--- src/rtl/spi_pkg.sv ---
// Shared constants and types for the memory-mapped SPI master.
// Register offsets are byte offsets within the 256-byte window.
package spi_pkg;

    localparam logic [7:0] OFF_SCKDIV = 8'h00;
    localparam logic [7:0] OFF_CSID   = 8'h10;
    localparam logic [7:0] OFF_CSMODE = 8'h18;
    localparam logic [7:0] OFF_TXDATA = 8'h48;
    localparam logic [7:0] OFF_RXDATA = 8'h4c;

    localparam logic [1:0] CSMODE_AUTO = 2'd0;
    localparam logic [1:0] CSMODE_HOLD = 2'd2;
    localparam logic [1:0] CSMODE_OFF  = 2'd3;

    typedef enum logic [1:0] {
        ST_IDLE,
        ST_LOW,
        ST_HIGH
    } spi_state_e;

endpackage

--- src/rtl/spi_master_mmio_fifo.sv ---
// Synchronous FIFO with first-word fall-through head output.
// A push while full is accepted only when a pop happens in the same cycle.
module sync_fifo #(
    parameter int W       = 8,
    parameter int LGDEPTH = 3
) (
    input  logic         clk,
    input  logic         reset,
    input  logic         push,
    input  logic [W-1:0] din,
    input  logic         pop,
    output logic         full,
    output logic         empty,
    output logic [W-1:0] head
);

    localparam int DEPTH = 1 << LGDEPTH;
    localparam logic [LGDEPTH:0] FULL_CNT = (LGDEPTH + 1)'(DEPTH);

    logic [W-1:0]       mem_q [DEPTH];
    logic [LGDEPTH-1:0] wptr_q, wptr_d;
    logic [LGDEPTH-1:0] rptr_q, rptr_d;
    logic [LGDEPTH:0]   cnt_q, cnt_d;
    logic               do_push, do_pop;

    assign empty = (cnt_q == '0);
    assign full  = (cnt_q == FULL_CNT);
    assign head  = mem_q[rptr_q];

    always_comb begin
        do_pop  = pop && !empty;
        do_push = push && (!full || do_pop);
        wptr_d  = wptr_q;
        rptr_d  = rptr_q;
        cnt_d   = cnt_q;
        if (do_push) begin
            wptr_d = wptr_q + LGDEPTH'(1);
        end
        if (do_pop) begin
            rptr_d = rptr_q + LGDEPTH'(1);
        end
        if (do_push && !do_pop) begin
            cnt_d = cnt_q + (LGDEPTH + 1)'(1);
        end else if (do_pop && !do_push) begin
            cnt_d = cnt_q - (LGDEPTH + 1)'(1);
        end
    end

    always_ff @(posedge clk) begin
        if (reset) begin
            wptr_q <= '0;
            rptr_q <= '0;
            cnt_q  <= '0;
        end else begin
            wptr_q <= wptr_d;
            rptr_q <= rptr_d;
            cnt_q  <= cnt_d;
        end
    end

    // Storage needs no reset: pointers define what is valid.
    always_ff @(posedge clk) begin
        if (do_push) begin
            mem_q[wptr_q] <= din;
        end
    end

endmodule

--- src/rtl/spi_master_mmio.sv ---
// Memory-mapped SPI master (mode 0) with programmable SCK divider,
// TX/RX FIFOs and chip-select modes; responds in the request cycle.
module spi_master_mmio
    import spi_pkg::*;
#(
    parameter logic [31:0] BASE_ADDR    = 32'h10024000,
    parameter int          NCS          = 1,
    parameter int          FIFO_LGDEPTH = 3,
    parameter int          DIV_W        = 12
) (
    input  logic            clk,
    input  logic            reset,
    input  logic            rq_en,
    input  logic [31:0]     rq_addr,
    input  logic            rq_iswrite,
    input  logic [31:0]     rq_data,
    output logic            rq_hit,
    output logic            rs_en,
    output logic [31:0]     rs_data,
    output logic            spi_clk,
    output logic            spi_mosi,
    input  logic            spi_miso,
    output logic [NCS-1:0]  spi_csn
);

    localparam int CSID_W = (NCS > 1) ? $clog2(NCS) : 1;
    localparam logic [CSID_W-1:0] CSID_MASK = (NCS > 1) ? '1 : '0;

    logic [DIV_W-1:0]  sckdiv_q, sckdiv_d;
    logic [CSID_W-1:0] csid_q, csid_d;
    logic [1:0]        csmode_q, csmode_d;
    logic              rx_ovf_q, rx_ovf_d;

    spi_state_e        state_q, state_d;
    logic [DIV_W-1:0]  cnt_q, cnt_d;
    logic [2:0]        bitcnt_q, bitcnt_d;
    logic [7:0]        tx_sh_q, tx_sh_d;
    logic [7:0]        rx_sh_q, rx_sh_d;
    logic              spi_clk_q, spi_clk_d;
    logic              spi_mosi_q, spi_mosi_d;
    logic [NCS-1:0]    spi_csn_q, spi_csn_d;

    logic [7:0] off;
    logic       in_win;
    logic       sel_sckdiv, sel_csid, sel_csmode, sel_tx, sel_rx;
    logic       wr, rd;

    logic       tx_push, tx_pop, tx_full, tx_empty;
    logic [7:0] tx_head;
    logic       rx_push, rx_pop, rx_full, rx_empty;
    logic [7:0] rx_head;
    logic       terminal, cs_act;
    logic       unused_ok;

    assign unused_ok = ^rq_data;

    assign off    = rq_addr[7:0];
    assign in_win = (rq_addr[31:8] == BASE_ADDR[31:8]);

    always_comb begin
        sel_sckdiv = in_win && (off == OFF_SCKDIV);
        sel_csid   = in_win && (off == OFF_CSID);
        sel_csmode = in_win && (off == OFF_CSMODE);
        sel_tx     = in_win && (off == OFF_TXDATA);
        sel_rx     = in_win && (off == OFF_RXDATA);
    end

    assign rq_hit = sel_sckdiv | sel_csid | sel_csmode | sel_tx | sel_rx;
    assign rs_en  = rq_en && rq_hit;
    assign wr     = rs_en && rq_iswrite;
    assign rd     = rs_en && !rq_iswrite;

    always_comb begin
        rs_data = '0;
        if (rd) begin
            unique case (1'b1)
                sel_sckdiv: rs_data = 32'(sckdiv_q);
                sel_csid:   rs_data = 32'(csid_q);
                sel_csmode: rs_data = {30'b0, csmode_q};
                sel_tx:     rs_data = {tx_full, 31'b0};
                sel_rx:     rs_data = {rx_empty, rx_ovf_q, 22'b0,
                                       rx_empty ? 8'h00 : rx_head};
                default:    rs_data = '0;
            endcase
        end
    end

    // A write that finds the FIFO full is dropped even if the shifter pops.
    assign tx_push = wr && sel_tx && !tx_full;
    assign rx_pop  = rd && sel_rx && !rx_empty;

    sync_fifo #(.W(8), .LGDEPTH(FIFO_LGDEPTH)) u_tx_fifo (
        .clk   (clk),
        .reset (reset),
        .push  (tx_push),
        .din   (rq_data[7:0]),
        .pop   (tx_pop),
        .full  (tx_full),
        .empty (tx_empty),
        .head  (tx_head)
    );

    sync_fifo #(.W(8), .LGDEPTH(FIFO_LGDEPTH)) u_rx_fifo (
        .clk   (clk),
        .reset (reset),
        .push  (rx_push),
        .din   (rx_sh_q),
        .pop   (rx_pop),
        .full  (rx_full),
        .empty (rx_empty),
        .head  (rx_head)
    );

    always_comb begin
        sckdiv_d = sckdiv_q;
        csid_d   = csid_q;
        csmode_d = csmode_q;
        if (wr && sel_sckdiv) begin
            sckdiv_d = rq_data[DIV_W-1:0];
        end
        if (wr && sel_csid) begin
            csid_d = rq_data[CSID_W-1:0] & CSID_MASK;
        end
        if (wr && sel_csmode) begin
            csmode_d = rq_data[1:0];
        end
    end

    always_comb begin
        state_d    = state_q;
        cnt_d      = cnt_q;
        bitcnt_d   = bitcnt_q;
        tx_sh_d    = tx_sh_q;
        rx_sh_d    = rx_sh_q;
        spi_clk_d  = spi_clk_q;
        spi_mosi_d = spi_mosi_q;
        tx_pop     = 1'b0;
        rx_push    = 1'b0;
        terminal   = (cnt_q == '0);
        unique case (state_q)
            ST_IDLE: begin
                spi_clk_d  = 1'b0;
                spi_mosi_d = 1'b0;
                if (!tx_empty) begin
                    tx_pop     = 1'b1;
                    tx_sh_d    = tx_head;
                    bitcnt_d   = 3'd7;
                    cnt_d      = sckdiv_q;
                    spi_mosi_d = tx_head[7];
                    state_d    = ST_LOW;
                end
            end
            ST_LOW: begin
                if (terminal) begin
                    rx_sh_d   = {rx_sh_q[6:0], spi_miso};
                    cnt_d     = sckdiv_q;
                    spi_clk_d = 1'b1;
                    state_d   = ST_HIGH;
                end else begin
                    cnt_d = cnt_q - DIV_W'(1);
                end
            end
            ST_HIGH: begin
                if (terminal) begin
                    spi_clk_d = 1'b0;
                    if (bitcnt_q != 3'd0) begin
                        tx_sh_d    = {tx_sh_q[6:0], 1'b0};
                        spi_mosi_d = tx_sh_q[6];
                        bitcnt_d   = bitcnt_q - 3'd1;
                        cnt_d      = sckdiv_q;
                        state_d    = ST_LOW;
                    end else begin
                        rx_push    = 1'b1;
                        spi_mosi_d = 1'b0;
                        state_d    = ST_IDLE;
                    end
                end else begin
                    cnt_d = cnt_q - DIV_W'(1);
                end
            end
            default: state_d = ST_IDLE;
        endcase
    end

    always_comb begin
        rx_ovf_d = rx_ovf_q;
        if (rd && sel_rx) begin
            rx_ovf_d = 1'b0;
        end
        if (rx_push && rx_full && !rx_pop) begin
            rx_ovf_d = 1'b1;
        end
    end

    always_comb begin
        unique case (csmode_q)
            CSMODE_HOLD: cs_act = 1'b1;
            CSMODE_OFF:  cs_act = 1'b0;
            default:     cs_act = (state_q != ST_IDLE) || !tx_empty;
        endcase
        for (int i = 0; i < NCS; i++) begin
            spi_csn_d[i] = !(cs_act && (csid_q == CSID_W'(i)));
        end
    end

    always_ff @(posedge clk) begin
        if (reset) begin
            sckdiv_q   <= '0;
            csid_q     <= '0;
            csmode_q   <= CSMODE_AUTO;
            rx_ovf_q   <= 1'b0;
            state_q    <= ST_IDLE;
            cnt_q      <= '0;
            bitcnt_q   <= '0;
            tx_sh_q    <= '0;
            rx_sh_q    <= '0;
            spi_clk_q  <= 1'b0;
            spi_mosi_q <= 1'b0;
            spi_csn_q  <= '1;
        end else begin
            sckdiv_q   <= sckdiv_d;
            csid_q     <= csid_d;
            csmode_q   <= csmode_d;
            rx_ovf_q   <= rx_ovf_d;
            state_q    <= state_d;
            cnt_q      <= cnt_d;
            bitcnt_q   <= bitcnt_d;
            tx_sh_q    <= tx_sh_d;
            rx_sh_q    <= rx_sh_d;
            spi_clk_q  <= spi_clk_d;
            spi_mosi_q <= spi_mosi_d;
            spi_csn_q  <= spi_csn_d;
        end
    end

    assign spi_clk  = spi_clk_q;
    assign spi_mosi = spi_mosi_q;
    assign spi_csn  = spi_csn_q;

endmodule

--- config.mk ---
export PLATFORM = asap7
export DESIGN_NAME = spi_master_mmio
export DESIGN_NICKNAME = d
export VERILOG_FILES = /design/src/rtl/spi_pkg.sv /design/src/rtl/spi_master_mmio_fifo.sv /design/src/rtl/spi_master_mmio.sv
export SDC_FILE = /design/constraint.sdc
export NUM_CORES = 1
export LEC_CHECK = 0
export BUFFER_PORTS_ARGS = -buffer_cell BUFx4_ASAP7_75t_R
export CORE_ASPECT_RATIO = 1.5
export CORE_MARGIN = 1
export CORE_UTILIZATION = 55
export CORNER = BC
export CTS_CLUSTER_SIZE = 20
export DETAILED_ROUTE_END_ITERATION = 16
export MAX_ROUTING_LAYER = M5
export PLACE_DENSITY = 0.76
export SLEW_MARGIN = 20
export SYNTH_ARGS = -nofsm -noshare
export SYNTH_HDL_FRONTEND = slang
export SYNTH_SLANG_ARGS = --single-unit
export TNS_END_PERCENT = 10
--- constraint.sdc ---
# times in ps, capacitances in fF
create_clock -name clk -period 390 [get_ports clk]
set_clock_uncertainty 5 [all_clocks]
set_input_delay 78 -clock clk [delete_from_list [all_inputs] [get_ports clk]]
set_output_delay 78 -clock clk [all_outputs]
set_load 2 [all_outputs]
# ---- Word-level counts from Yosys, hierarchy flattened
# Memory sizes are Yosys's and may differ from the RTL's. A register that Yosys moved wholly into a read port is not among the register bits.
# Index checks and enable logic that the tools add are counted.
dict set report totals {
  regBits 70
  ramBits 128
  mem_count 2
}
# memory words word_bits read_ports rd_clocked_by_memory_dff write_ports line_no
set memory_table {}
lappend memory_table {u_rx_fifo.mem_q 8 8 1 1 1 spi_master_mmio_fifo.sv:20} ;# logic [W-1:0] mem_q [DEPTH];
lappend memory_table {u_tx_fifo.mem_q 8 8 1 1 1 spi_master_mmio_fifo.sv:20}
dict set report classes {
  n_addsub 10
  reduce_logical 56
  n_bitwise 4
  n_mux 48
  n_eq_ne 16
}
# cell count
set ops {}
lappend ops {{32-bit one-hot mux with 4 select lines} 1}
lappend ops {{12-bit two-way mux} 4}
lappend ops {{12-bit one-hot mux with 3 select lines} 1}
lappend ops {{32-bit two-way mux} 1}
lappend ops {{24-bit by 21-bit == test with 1-bit output, second input constant} 1}
lappend ops {{1-bit logical AND} 24}
lappend ops {{3-bit two-way mux} 7}
lappend ops {{7-bit two-way mux} 3}
lappend ops {{1-bit two-way mux} 17}
lappend ops {{8-bit by 5-bit == test with 1-bit output, second input constant} 2}
lappend ops {{8-bit by 7-bit == test with 1-bit output, second input constant} 2}
lappend ops {{4-bit two-way mux} 4}
lappend ops {{7-bit one-hot mux with 2 select lines} 1}
lappend ops {{3-bit by 1-bit adder with 3-bit output, second input constant} 4}
lappend ops {{12-bit zero test} 1}
lappend ops {{12-bit by 1-bit subtractor with 12-bit output, second input constant} 1}
lappend ops {{1-bit zero test} 11}
lappend ops {{2-bit nonzero test} 5}
lappend ops {{3-bit AND reduction} 3}
lappend ops {{4-bit by 1-bit adder with 4-bit output, second input constant} 2}
lappend ops {{4-bit == test, second input constant} 2}
lappend ops {{4-bit zero test} 2}
lappend ops {{8-bit zero test} 1}
lappend ops {{8-bit two-way mux} 1}
lappend ops {{17 further kinds} 33}

# ---- Longest topological paths before layout
# Gate-level depths: netlist of run 1.
dict set report logic_depth {
  ltp_word 17
  ltp_mapped 14
  mapped_depth_nobuf 13
}

# ---- Hierarchy
# Synthesis of run 1 repeated with hierarchy kept, for this count alone.
dict set report hier_totals {
  cells_unflattened 1279
  hier_area_um2 154.344
}
# module cells_each instances area_each_um2
set modules_own_cells {}
lappend modules_own_cells {sync_fifo 449 2 54.690}
lappend modules_own_cells {spi_master_mmio 381 1 44.965}

# ---- Least setup slack after synthesis of run 1
# OpenSTA, ideal clock, no wires.
dict set report synth_timing {
  path_kind {input-to-output}
  from {in rq_addr[22]}
  to {out rs_data[2]}
  path_slack_ps 30.7
  cell_stages 7
  arrival_time_ps 276.3
  path_buffers 0
  t_required_ps 307.0
  path_cell_list {OR4x1 > OR5x1 > OR3x2 > OR5x1 > NOR3x1 > AND2x2 > AO32x1}
}
dict set report synth_between {
  elab_chain_cells 9
  word_cells_on_any_way 14
  cone_classes {1 x eq/ne; 2 x mux; 4 x bitwise; 7 x reduce/logical}
}
# element line_no
set synth_lines {}
lappend synth_lines {{from (decl)} spi_master_mmio.sv:14} ;# input logic [31:0] rq_addr,
lappend synth_lines {{24-bit by 21-bit == test with 1-bit output *} spi_master_mmio.sv:58} ;# assign in_win = (rq_addr[31:8] == BASE_ADDR[31:8]);
lappend synth_lines {{1-bit logical AND (on tied branches)} {spi_master_mmio.sv:61, spi_master_mmio.sv:62}}
lappend synth_lines {{1-bit OR (4 in a row)} spi_master_mmio.sv:68} ;# assign rq_hit = sel_sckdiv | sel_csid | sel_csmode | sel_tx | sel_rx;
lappend synth_lines {{1-bit logical AND} spi_master_mmio.sv:69} ;# assign rs_en = rq_en && rq_hit;
lappend synth_lines {{1-bit logical AND} spi_master_mmio.sv:71} ;# assign rd = rs_en && !rq_iswrite;
lappend synth_lines {{32-bit two-way mux *} spi_master_mmio.sv:75} ;# if (rd) begin
lappend synth_lines {{to (decl)} spi_master_mmio.sv:19} ;# output logic [31:0] rs_data,
# Mark *: on every way between the ends. The rest lies on a longest branch, timed or not.

# ---- Worst setup path after layout of run 1
dict set report layout_timing {
  from {in rq_addr[22]}
  to {out rs_data[4]}
}
# The elaborated chain is that of the path after synthesis.

==> results.toml, run 1 <==
[worst_hold_path]
hold_depth = 2
hp-start = "reset"
hold_path.class = "input port to register"
whs_endpoint = "u_tx_fifo.cnt_q[3]$_SDFFE_PP0P_"

[cts]
cts_setup_buffers = 0
root_buffer = "BUFx4"
clk_latency_ps = 72
cts_resized = 0
cts_hold_buf = 0
clockBufferDepth = 3
cts_inserted_buffers = 23
clk_pin_slew_ps = 12
cts_tree = "built"
cts.sinks = 204
htree_levels = 1

[floorplan]
die_y_um = 22.4
die_area_um2 = 348
rows = 75
io-pin-count = 106
core_area_um2 = 273
initial_core_util_pct = 55.6
die_w_um = 15.6

[timing]
worst_pin_slew_ps = 146
finalMaxSlewViolations = 0
relSlewSlack_pct = 54.5
rsz0062_at_grt = "false"
period_needed_ps = 384
fin_ws_ps = 6.06
setup_viol = 0
period_share_pct = 98.4
clock.fmax_ghz = 2.60
setup-tns-final_ps = 0
hold_viol_final = 0
worst_hold_slack_ps = 25.5

[route]
drt_iter0_drc = 309
final_antenna_net_count = 0
detail_route.first_pass.iterations = 3
postRouteWirelength_um = 2840
viasPerCell = 7.32
wl_per_cell_um = 2.07
via_count = 10100
drcViolationCount = 0

[placed_design]
pre_cts_ws_ps = 5.91
dp_hpwl_um = 2080
numPortBuffers = 67
placed_cells = 1337
globalplace.congestion = 0.634

[worst_setup_path]
r2r_slack_ps = 87
crit_family = "simple AND/OR/NAND/NOR gates"
cp-start-kind = "input port"
endpoint_kind = "primary output"
crit_fanout = 6
arrival_ps = 301
ff2ff_path_depth = 6
cpPeakStageDelay_ps = 36
r2r_start = "cnt_q[0]$_SDFFE_PP0P_"
crit_required_ps = 307
crit_chain = "BUFx4, OR4x1, OR5x1, OR3x2, OR5x1, NOR3x1, AND2x2, AO32x1, BUFx4"
rr_endpoint = "cnt_q[2]$_SDFFE_PP0P_"
crit_buf_inv = 2
crit_slowest_cell = "OR5x1"
path_class = "input port to primary output"

[yosys]
ys_ff_latch = 204
ys_seq_area_share_pct = 39.1
synthDominantCellAreaShare_pct = 39.1
synth.yosys.warnings = 1
async_flop_share_pct = 0
syn_area_um2 = 152
syn_inst = 1190
yosysTopAreaCell = "DFFHQNx1"
avgSynthCellArea_um2 = 0.128
synth_flop_cell = "DFFHQNx1"
synth_area_leaders = "DFFHQNx1 (39%), NAND2x1 (8.2%), OA211x2 (6.8%)"
ys_types = 40

[run_status]
outcome = "complete, no violations"

[final_layout]
nets = 1284
instances_no_fill = 1375
antenna_cells = 0
syn_to_final_growth_pct = 6.71
drive_above_1_share_pct = 35.8

[power]
power.density_nw_per_um2 = 14600
irDropWorstVdd_mv = 4.34
total_power_mw = 2.38
leakage_nw = 112

[job]
maxCapViolCount = 0

[global_route]
grt_max_degree = 53
overflow = 0
grt_pass1_vias = 9569
grt_usage_pct = 12.7
grt_pass1_wl_um = 4590
## cells in the mapped netlist (all sizes together), types with 5 or more instances
| cell | number |
|---|---|
| DFFHQN | 204 |
| NAND2 | 142 |
| AND2 | 106 |
| BUF | 105 |
| INV | 101 |
| OA211 | 89 |
| OA21 | 73 |
| AO21 | 64 |
| AOI21 | 63 |
| OR3 | 50 |
| NOR2 | 32 |
| AND3 | 28 |
| OR4 | 25 |
| OR2 | 21 |
| AND4 | 13 |
| AOI211 | 10 |
| OR5 | 10 |
| AO32 | 9 |
| AO211 | 6 |
| OAI21 | 6 |
| XOR2 | 5 |
## layer usage
metal  global-route usage [%]  part of all wire, %  routed length (um)  vias to the layer above
M6                          -                    0                   0                        0
M7                          -                    0                   0                        -
M5                       2.47                  3.7                 104                        0
M4                       1.35                  5.4                 154                      102
M1                          -                    -                   -                     4065
M3                       22.7                   55                1570                      408
M2                       20.3                   36                1010                     5496
## power by group
part | leakage (nW) | switching (mW) | total, mW | internal [mW]
logic | 79.3 | 0.388 | 0.761 | 0.373
clock network | 4.24 | 0.280 | 0.593 | 0.313
registers | 28.5 | 0.0950 | 1.02 | 0.928
## layout make-up
| type | instances | area (um2) |
|---|---|---|
| Inverter | 101 | 4.42 |
| Tap cell | 150 | 4.37 |
| Clock inverter | 2 | 0.394 |
| Fill cell | 1473 | 111 |
| Timing Repair Buffer | 85 | 8.53 |
| Clock buffer | 36 | 5.02 |
| Sequential cell | 204 | 59.5 |
| Tie cell | 18 | 0.787 |
| Multi-Input combinational cell | 779 | 79.3 |
## cell families (layout without fill, tap and decap cells)
logic type | count (synthesis) | in the layout | share of synthesized area [%]
compound gates | 330 | 330 | 24.4
flops | 204 | 204 | 39.1
other cells | 1 | 18 | 0.0288
fa+ha+maj | 3 | 3 | 0.403
simple gates | 437 | 437 | 26.4
buf+inv | 206 | 224 | 8.72
xor+xnor | 9 | 9 | 0.949
## cells in the final DEF (no fill, tap or decap), types with 7 or more instances in the layout
cell	count
AOI211x1	10
OR4x1	23
INVx1	101
TIELOx1	18
NOR2x1	32
AOI21x1	63
AO32x1	9
BUFx2	7
AO21x1	64
OR2x2	21
AND4x1	13
OA21x2	73
OR5x1	10
DFFHQNx1	204
BUFx3	16
BUFx8	20
AND2x2	106
BUFx4	70
OR3x1	46
OA211x2	89
NAND2x1	142
AND3x1	28
## per-stage QoR
stage / instance area [um2] / utilization, %
final: 162 / 59.4
after global routing: 162 / 59.4
after CTS: 162 / 59.4
after detailed placement: 157 / 57.4
after global placement: 157 / 57.4
after floorplan: 153 / -
## sequential cells by signal, summed over array words and instances (netlist names), named ones only
signal            count
bitcnt_q              3
cnt_q                12
csmode_q              2
rx_ovf_q              1
rx_sh_q               8
sckdiv_q             12
spi_clk               1
spi_csn               1
spi_mosi              1
state_q               2
tx_sh_q               7
u_rx_fifo.cnt_q       4
u_rx_fifo.mem_q      64
u_rx_fifo.rptr_q      3
u_rx_fifo.wptr_q      3
u_tx_fifo.cnt_q       4
u_tx_fifo.mem_q      64
u_tx_fifo.rptr_q      3
u_tx_fifo.wptr_q      3
## how the worst max path moves through the flow
| stage | endpoint | start | cells past startpoint | slack (ps) |
|---|---|---|---|---|
| floorplan | rs_data[2] | rq_addr[22] | 7 | 31 |
| global route | rs_data[4] | rq_addr[22] | 9 | 0.4 |
| global placement | rs_data[4] | rq_addr[22] | 9 | 7 |
| detailed placement | rs_data[4] | rq_addr[22] | 9 | 6 |
| finish | rs_data[4] | rq_addr[22] | 9 | 6 |
| CTS | rs_data[4] | rq_addr[22] | 9 | 6 |
Power figures use the tool's default switching activity.
==> run 2: changes to the inputs <==
--- a/config.mk
+++ b/config.mk
@@ -10,6 +10,7 @@
 export CORE_MARGIN = 1
 export CORE_UTILIZATION = 55
 export CORNER = BC
+export CTS_BUF_LIST = BUFx8_ASAP7_75t_R
 export CTS_CLUSTER_SIZE = 20
 export DETAILED_ROUTE_END_ITERATION = 16
 export MAX_ROUTING_LAYER = M5
@@ -17,5 +18,7 @@
 export SLEW_MARGIN = 20
 export SYNTH_ARGS = -nofsm -noshare
 export SYNTH_HDL_FRONTEND = slang
+export SYNTH_HIERARCHICAL = 1
+export SYNTH_MINIMUM_KEEP_SIZE = 0
 export SYNTH_SLANG_ARGS = --single-unit
 export TNS_END_PERCENT = 10
==> results.toml, run 2 <==
[run_status]
outcome = "complete, no violations"

[cts]
root_buffer = "BUFx8"
clk_pin_slew_ps = 12
cts_inserted_buffers = 22
cts.sinks = 204
htree_levels = 1
cts_hold_buf = 0
clk_latency_ps = 61
clockBufferDepth = 3
cts_resized = 0
cts_setup_buffers = 0
cts_tree = "built"

[timing]
relSlewSlack_pct = 48.7
fin_ws_ps = 9.03
period_needed_ps = 381
rsz0062_at_grt = "false"
period_share_pct = 97.7
setup_viol = 0
clock.fmax_ghz = 2.62
setup-tns-final_ps = 0
worst_hold_slack_ps = 34.4
finalMaxSlewViolations = 0
worst_pin_slew_ps = 164
hold_viol_final = 0

[final_layout]
most-common-layout-cells = "DFFHQNx1 (204), INVx1 (197), AND3x1 (150), AO21x1 (124), NAND2x1 (104)"
syn_to_final_growth_pct = 7.78
antenna_cells = 0
nets = 1398
final_common_cell = "DFFHQNx1"
drive_above_1_share_pct = 26.6
reg_top3 = "u_rx_fifo/mem_q x64, u_tx_fifo/mem_q x64"
final_core_util_pct = 60.4

[power]
p_clk_share_pct = 37.6
leakage_nw = 116
switchingPower_mw = 0.318
p_seq_share_pct = 55.5
pwr-share-comb_pct = 6.8
p_int_mw = 1.15
irDropWorstVdd_mv = 2.96
total_power_mw = 1.47
power.density_nw_per_um2 = 8820
switching_share_pct = 21.7

[placed_design]
numPortBuffers = 67
globalplace.congestion = 0.606
pre_cts_ws_ps = 3.57
dp_hpwl_um = 2260

[yosys]
synth.top_cells.by_count = "DFFHQNx1 (204), INVx1 (190), AND3x1 (150)"
ys_seq_area_share_pct = 38.5
synth_area_leaders = "DFFHQNx1 (39%), AND3x1 (8.5%), AO21x1 (7.0%)"
yosysTopAreaCell = "DFFHQNx1"
synthMostInstantiatedCell = "DFFHQNx1"
synth_flop_cell = "DFFHQNx1"
avgSynthCellArea_um2 = 0.121
syn_inst = 1279
synthDominantCellAreaShare_pct = 38.5
ys_types = 44
async_flop_share_pct = 0
syn_area_um2 = 154
ys_ff_latch = 204
synth.yosys.warnings = 34

[global_route]
grt_pass1_vias = 10200
overflow = 0
grt_max_degree = 42
grt_pass1_wl_um = 4800
grt_usage_pct = 13.3

[worst_hold_path]
hp-start = "reset"
hold_path.class = "input port to register"

[worst_setup_path]
cp-start-kind = "input port"
endpoint_kind = "primary output"
arrival_ps = 298
ff2ff_path_depth = 11
path_class = "input port to primary output"
crit_path_start = "rq_addr[1]"
crit_fanout = 8
r2r_slack_ps = 66
crit_required_ps = 307
r2r_start = "cnt_q[0]$_SDFFE_PP0P_"
rr_endpoint = "u_rx_fifo/cnt_q[2]$_SDFFE_PP0P_"
worstSetupEndpoint = "rs_data[8]"

[route]
wl_per_cell_um = 2.06
viasPerCell = 7.30
postRouteWirelength_um = 3070
via_count = 10900
drt_iter0_drc = 330
final_antenna_net_count = 0
detail_route.first_pass.iterations = 6
drcViolationCount = 0

[floorplan]
io-pin-count = 106
die_y_um = 22.5
die_w_um = 15.7
die_area_um2 = 353
rows = 75
core_area_um2 = 276
initial_core_util_pct = 56.0

[job]
maxCapViolCount = 0
-- run 2: changes by cell type in the layout (fill, tap and decap cells not counted), moves of 39 or more --
cell | previous run | this run
AND2x2 | 106 | 18
AO21x1 | 64 | 124
AO21x2 | 0 | 60
OA21x2 | 73 | 34
AOI21x1 | 63 | 13
AND3x1 | 28 | 150
INVx1 | 101 | 197
-- run 2: kinds of logic (layout without fill, tap and decap cells) --
group / Yosys count / in the layout / share of synthesized area [%]
other: 1 / 18 / 0.0283
AO/OA/AOI/OAI: 361 / 361 / 25.0
buffers and inverters: 282 / 324 / 10.6
XOR/XNOR: 4 / 4 / 0.416
AND/OR/NAND/NOR: 425 / 425 / 25.1
adder cells (fa/ha/maj): 2 / 2 / 0.265
flip-flops: 204 / 204 / 38.5
-- run 2: how the worst min path moves through the flow --
stage                                       end  slack [ps]  cells past startpoint
6_report        u_tx_fifo/cnt_q[0]$_SDFFE_PP0P_          34                      2
5_1_grt         u_tx_fifo/cnt_q[0]$_SDFFE_PP0P_          34                      2
4_1_cts         u_rx_fifo/cnt_q[0]$_SDFFE_PP0P_          34                      2
3_5_place_dp   u_rx_fifo/wptr_q[1]$_SDFFE_PP0P_          39                      1
3_3_place_gp   u_rx_fifo/wptr_q[1]$_SDFFE_PP0P_          39                      1
2_1_floorplan  u_rx_fifo/wptr_q[1]$_SDFFE_PP0P_          37                      1
-- run 2: layout make-up --
type / count / area (um2)
clock inverters: 11 / 0.496
tie cells: 18 / 0.787
well taps: 150 / 4.37
repair buffers: 97 / 9.87
clock buffers: 24 / 4.20
flip-flops and latches: 204 / 59.5
multi-input cells: 792 / 78.7
fillers: 1497 / 109
inverters: 192 / 8.47
-- run 2: layer usage --
layer | global-route usage [%] | vias to the layer above | wire, um
M7 | - | - | 0
M6 | - | 0 | 0
M5 | 3.19 | 0 | 129
M4 | 1.47 | 116 | 175
M3 | 24.3 | 514 | 1710
M2 | 19.7 | 5842 | 1050
M1 | - | 4397 | -
-- run 2: stage by stage --
step	cell area, um2	std cells
after floorplan	155	1296
after global placement	162	1453
after detailed placement	162	1453
after CTS	166	1488
after global routing	166	1488
final	166	1488
-- run 2: power by group through the flow --
stage / clock network (mW) / logic (mW) / registers (mW)
after floorplan: 0 / 0.0724 / 0.840
after global placement: 0 / 0.0992 / 0.840
after detailed placement: 0 / 0.0993 / 0.840
after CTS: 0.553 / 0.0999 / 0.816
after global routing: 0.579 / 0.104 / 0.815
final: 0.552 / 0.100 / 0.815
-- run 2: critical path: stages --
cell	delay, ps
BUFx4	16
OR4x1	26
OR4x1	31
OR3x1	26
BUFx3	20
OR3x1	24
OR3x1	37
NOR2x1	15
BUFx4	22
==> run 3: changes to the inputs <==
--- a/config.mk
+++ b/config.mk
@@ -8,13 +8,13 @@
 export BUFFER_PORTS_ARGS = -buffer_cell BUFx4_ASAP7_75t_R
 export CORE_ASPECT_RATIO = 1.5
 export CORE_MARGIN = 1
-export CORE_UTILIZATION = 55
+export CORE_UTILIZATION = 60
 export CORNER = BC
 export CTS_BUF_LIST = BUFx8_ASAP7_75t_R
 export CTS_CLUSTER_SIZE = 20
 export DETAILED_ROUTE_END_ITERATION = 16
 export MAX_ROUTING_LAYER = M5
-export PLACE_DENSITY = 0.76
+export PLACE_DENSITY = 0.82
 export SLEW_MARGIN = 20
 export SYNTH_ARGS = -nofsm -noshare
 export SYNTH_HDL_FRONTEND = slang
==> results.toml, run 3 (same netlist as run 2, synthesis figures left out) <==
[run_status]
outcome = "complete, no violations"

[final_layout]
nets = 1403
most-common-layout-cells = "DFFHQNx1 (203), INVx1 (190), AND3x1 (150), AO21x1 (124), NAND2x1 (104)"
syn_to_final_growth_pct = 8.67
drive_above_1_share_pct = 27.6
instances_no_fill = 1490
final_common_cell = "DFFHQNx1"
stdcell_area_um2 = 168
antenna_cells = 0
reg_top3 = "u_rx_fifo/mem_q x64, u_tx_fifo/mem_q x64"
fillers = 1327

[timing]
worst_pin_slew_ps = 125
period_needed_ps = 379
relSlewSlack_pct = 61.1
rsz0062_at_grt = "false"
finalMaxSlewViolations = 0
hold_viol_final = 0
setup_viol = 0
clock.fmax_ghz = 2.64
setup-tns-final_ps = 0
period_share_pct = 97.2
fin_ws_ps = 10.7
worst_hold_slack_ps = 34.7

[route]
detail_route.first_pass.iterations = 4
viasPerCell = 7.23
via_count = 10800
drt_iter0_drc = 329
wl_m2_um = 1010
m3WireLength_um = 1710
final_antenna_net_count = 0
topRoutingLayerUsed = "M5"
wl_per_cell_um = 2.01
wl_m4_um = 168
drcViolationCount = 0
postRouteWirelength_um = 3000

[placed_design]
place_area_um2 = 162
globalplace.congestion = 0.642
dp_hpwl_um = 2210
pre_cts_ws_ps = 5.71
placed_cells = 1452
numPortBuffers = 67

[cts]
cts.sinks = 204
clk_latency_ps = 61
clk_pin_slew_ps = 13
htree_levels = 1
cts_hold_buf = 0
clockBufferDepth = 3
root_buffer = "BUFx8"
cts_tree = "built"
cts_inserted_buffers = 22

[power]
power.density_nw_per_um2 = 9290
irDropWorstVdd_mv = 2.94
leakage_nw = 118

[worst_setup_path]
r2r_start = "cnt_q[0]$_SDFFE_PP0P_"
crit_path_start = "rq_addr[1]"
cp-start-kind = "input port"
worstSetupEndpoint = "rs_data[9]"
path_class = "input port to primary output"
ff2ff_path_depth = 11
r2r_slack_ps = 65
rr_endpoint = "u_rx_fifo/cnt_q[2]$_SDFFE_PP0P_"
crit_required_ps = 307
endpoint_kind = "primary output"
crit_fanout = 8
arrival_ps = 296

[global_route]
grt_usage_pct = 14.4
grt_pass1_wl_um = 4750
overflow = 0
grt_max_degree = 29
grt_pass1_vias = 10100

[floorplan]
rows = 72
initial_core_util_pct = 60.8
die_w_um = 15.1
die_area_um2 = 327
io-pin-count = 106
core_area_um2 = 254
die_y_um = 21.6

[worst_hold_path]
hold_path.class = "input port to register"

[job]
maxCapViolCount = 0
run 3: cell types whose count changed in the layout (fill, tap and decap cells not counted):
cell      change
BUFx8         +7
INVx1         -7
BUFx3         +5
INVx2         +3
DFFHQNx1      -1
DFFHQNx2      +1
run 3: timing repair:
| action | 4_1_cts | 5_1_grt |
|---|---|---|
| setup buffers | 0 | 0 |
| resized for setup | 0 | 1 |
| endpoints found under the hold margin | 0 | 0 |
| endpoints found under the setup margin | 0 | 1 |
run 3: area by class of cell:
cell class                      count  area, um2  share of cell area (%)
Inverter                          192       8.46                    5.04
Tie cell                           18      0.787                   0.469
Multi-Input combinational cell    792       78.7                    46.9
Sequential cell                   204       59.5                    35.5
Clock inverter                      7      0.379                   0.226
Tap cell                          144       4.20                    2.50
Clock buffer                       31       5.42                    3.23
Timing Repair Buffer              102       10.3                    6.15
run 3: how the worst min path moves through the flow:
stage                                            end  slack, ps                             start  depth (start not counted)
finish               u_tx_fifo/cnt_q[0]$_SDFFE_PP0P_         35                             reset                          2
global placement    u_rx_fifo/wptr_q[1]$_SDFFE_PP0P_         39  u_rx_fifo/wptr_q[1]$_SDFFE_PP0P_                          1
floorplan           u_rx_fifo/wptr_q[1]$_SDFFE_PP0P_         37  u_rx_fifo/wptr_q[1]$_SDFFE_PP0P_                          1
global route         u_tx_fifo/cnt_q[0]$_SDFFE_PP0P_         34                             reset                          2
detailed placement  u_rx_fifo/wptr_q[1]$_SDFFE_PP0P_         39  u_rx_fifo/wptr_q[1]$_SDFFE_PP0P_                          1
CTS                  u_tx_fifo/cnt_q[0]$_SDFFE_PP0P_         33                             reset                          2
run 3: where the power goes:
part	switching (mW)	internal [mW]
combinational	0.0422	0.0589
clock	0.280	0.362
sequential	0.00803	0.807
total	0.331	1.23
run 3: metrics by stage:
| step | util, % | power, mW |
|---|---|---|
| 2_1_floorplan | - | 0.912 |
| 3_3_place_gp | 63.7 | 0.940 |
| 3_5_place_dp | 63.7 | 0.941 |
| 4_1_cts | 66.0 | 1.56 |
| 5_1_grt | 66.0 | 1.59 |
| 6_report | 66.0 | 1.56 |
run 3: metal layers:
metal / track usage (%) / vias up
M5: 2.93 / 0
M4: 1.58 / 106
M2: 20.9 / 5786
M3: 27.2 / 474
M1: - / 4409
M7: - / -
M6: - / 0
run 3: critical path, stage by stage:
cell and delay (ps):
BUFx4 16, OR4x1 27, OR4x1 29, OR3x1 25, BUFx3 21, OR3x1 24
OR3x1 36, NOR2x1 15, BUFx4 22
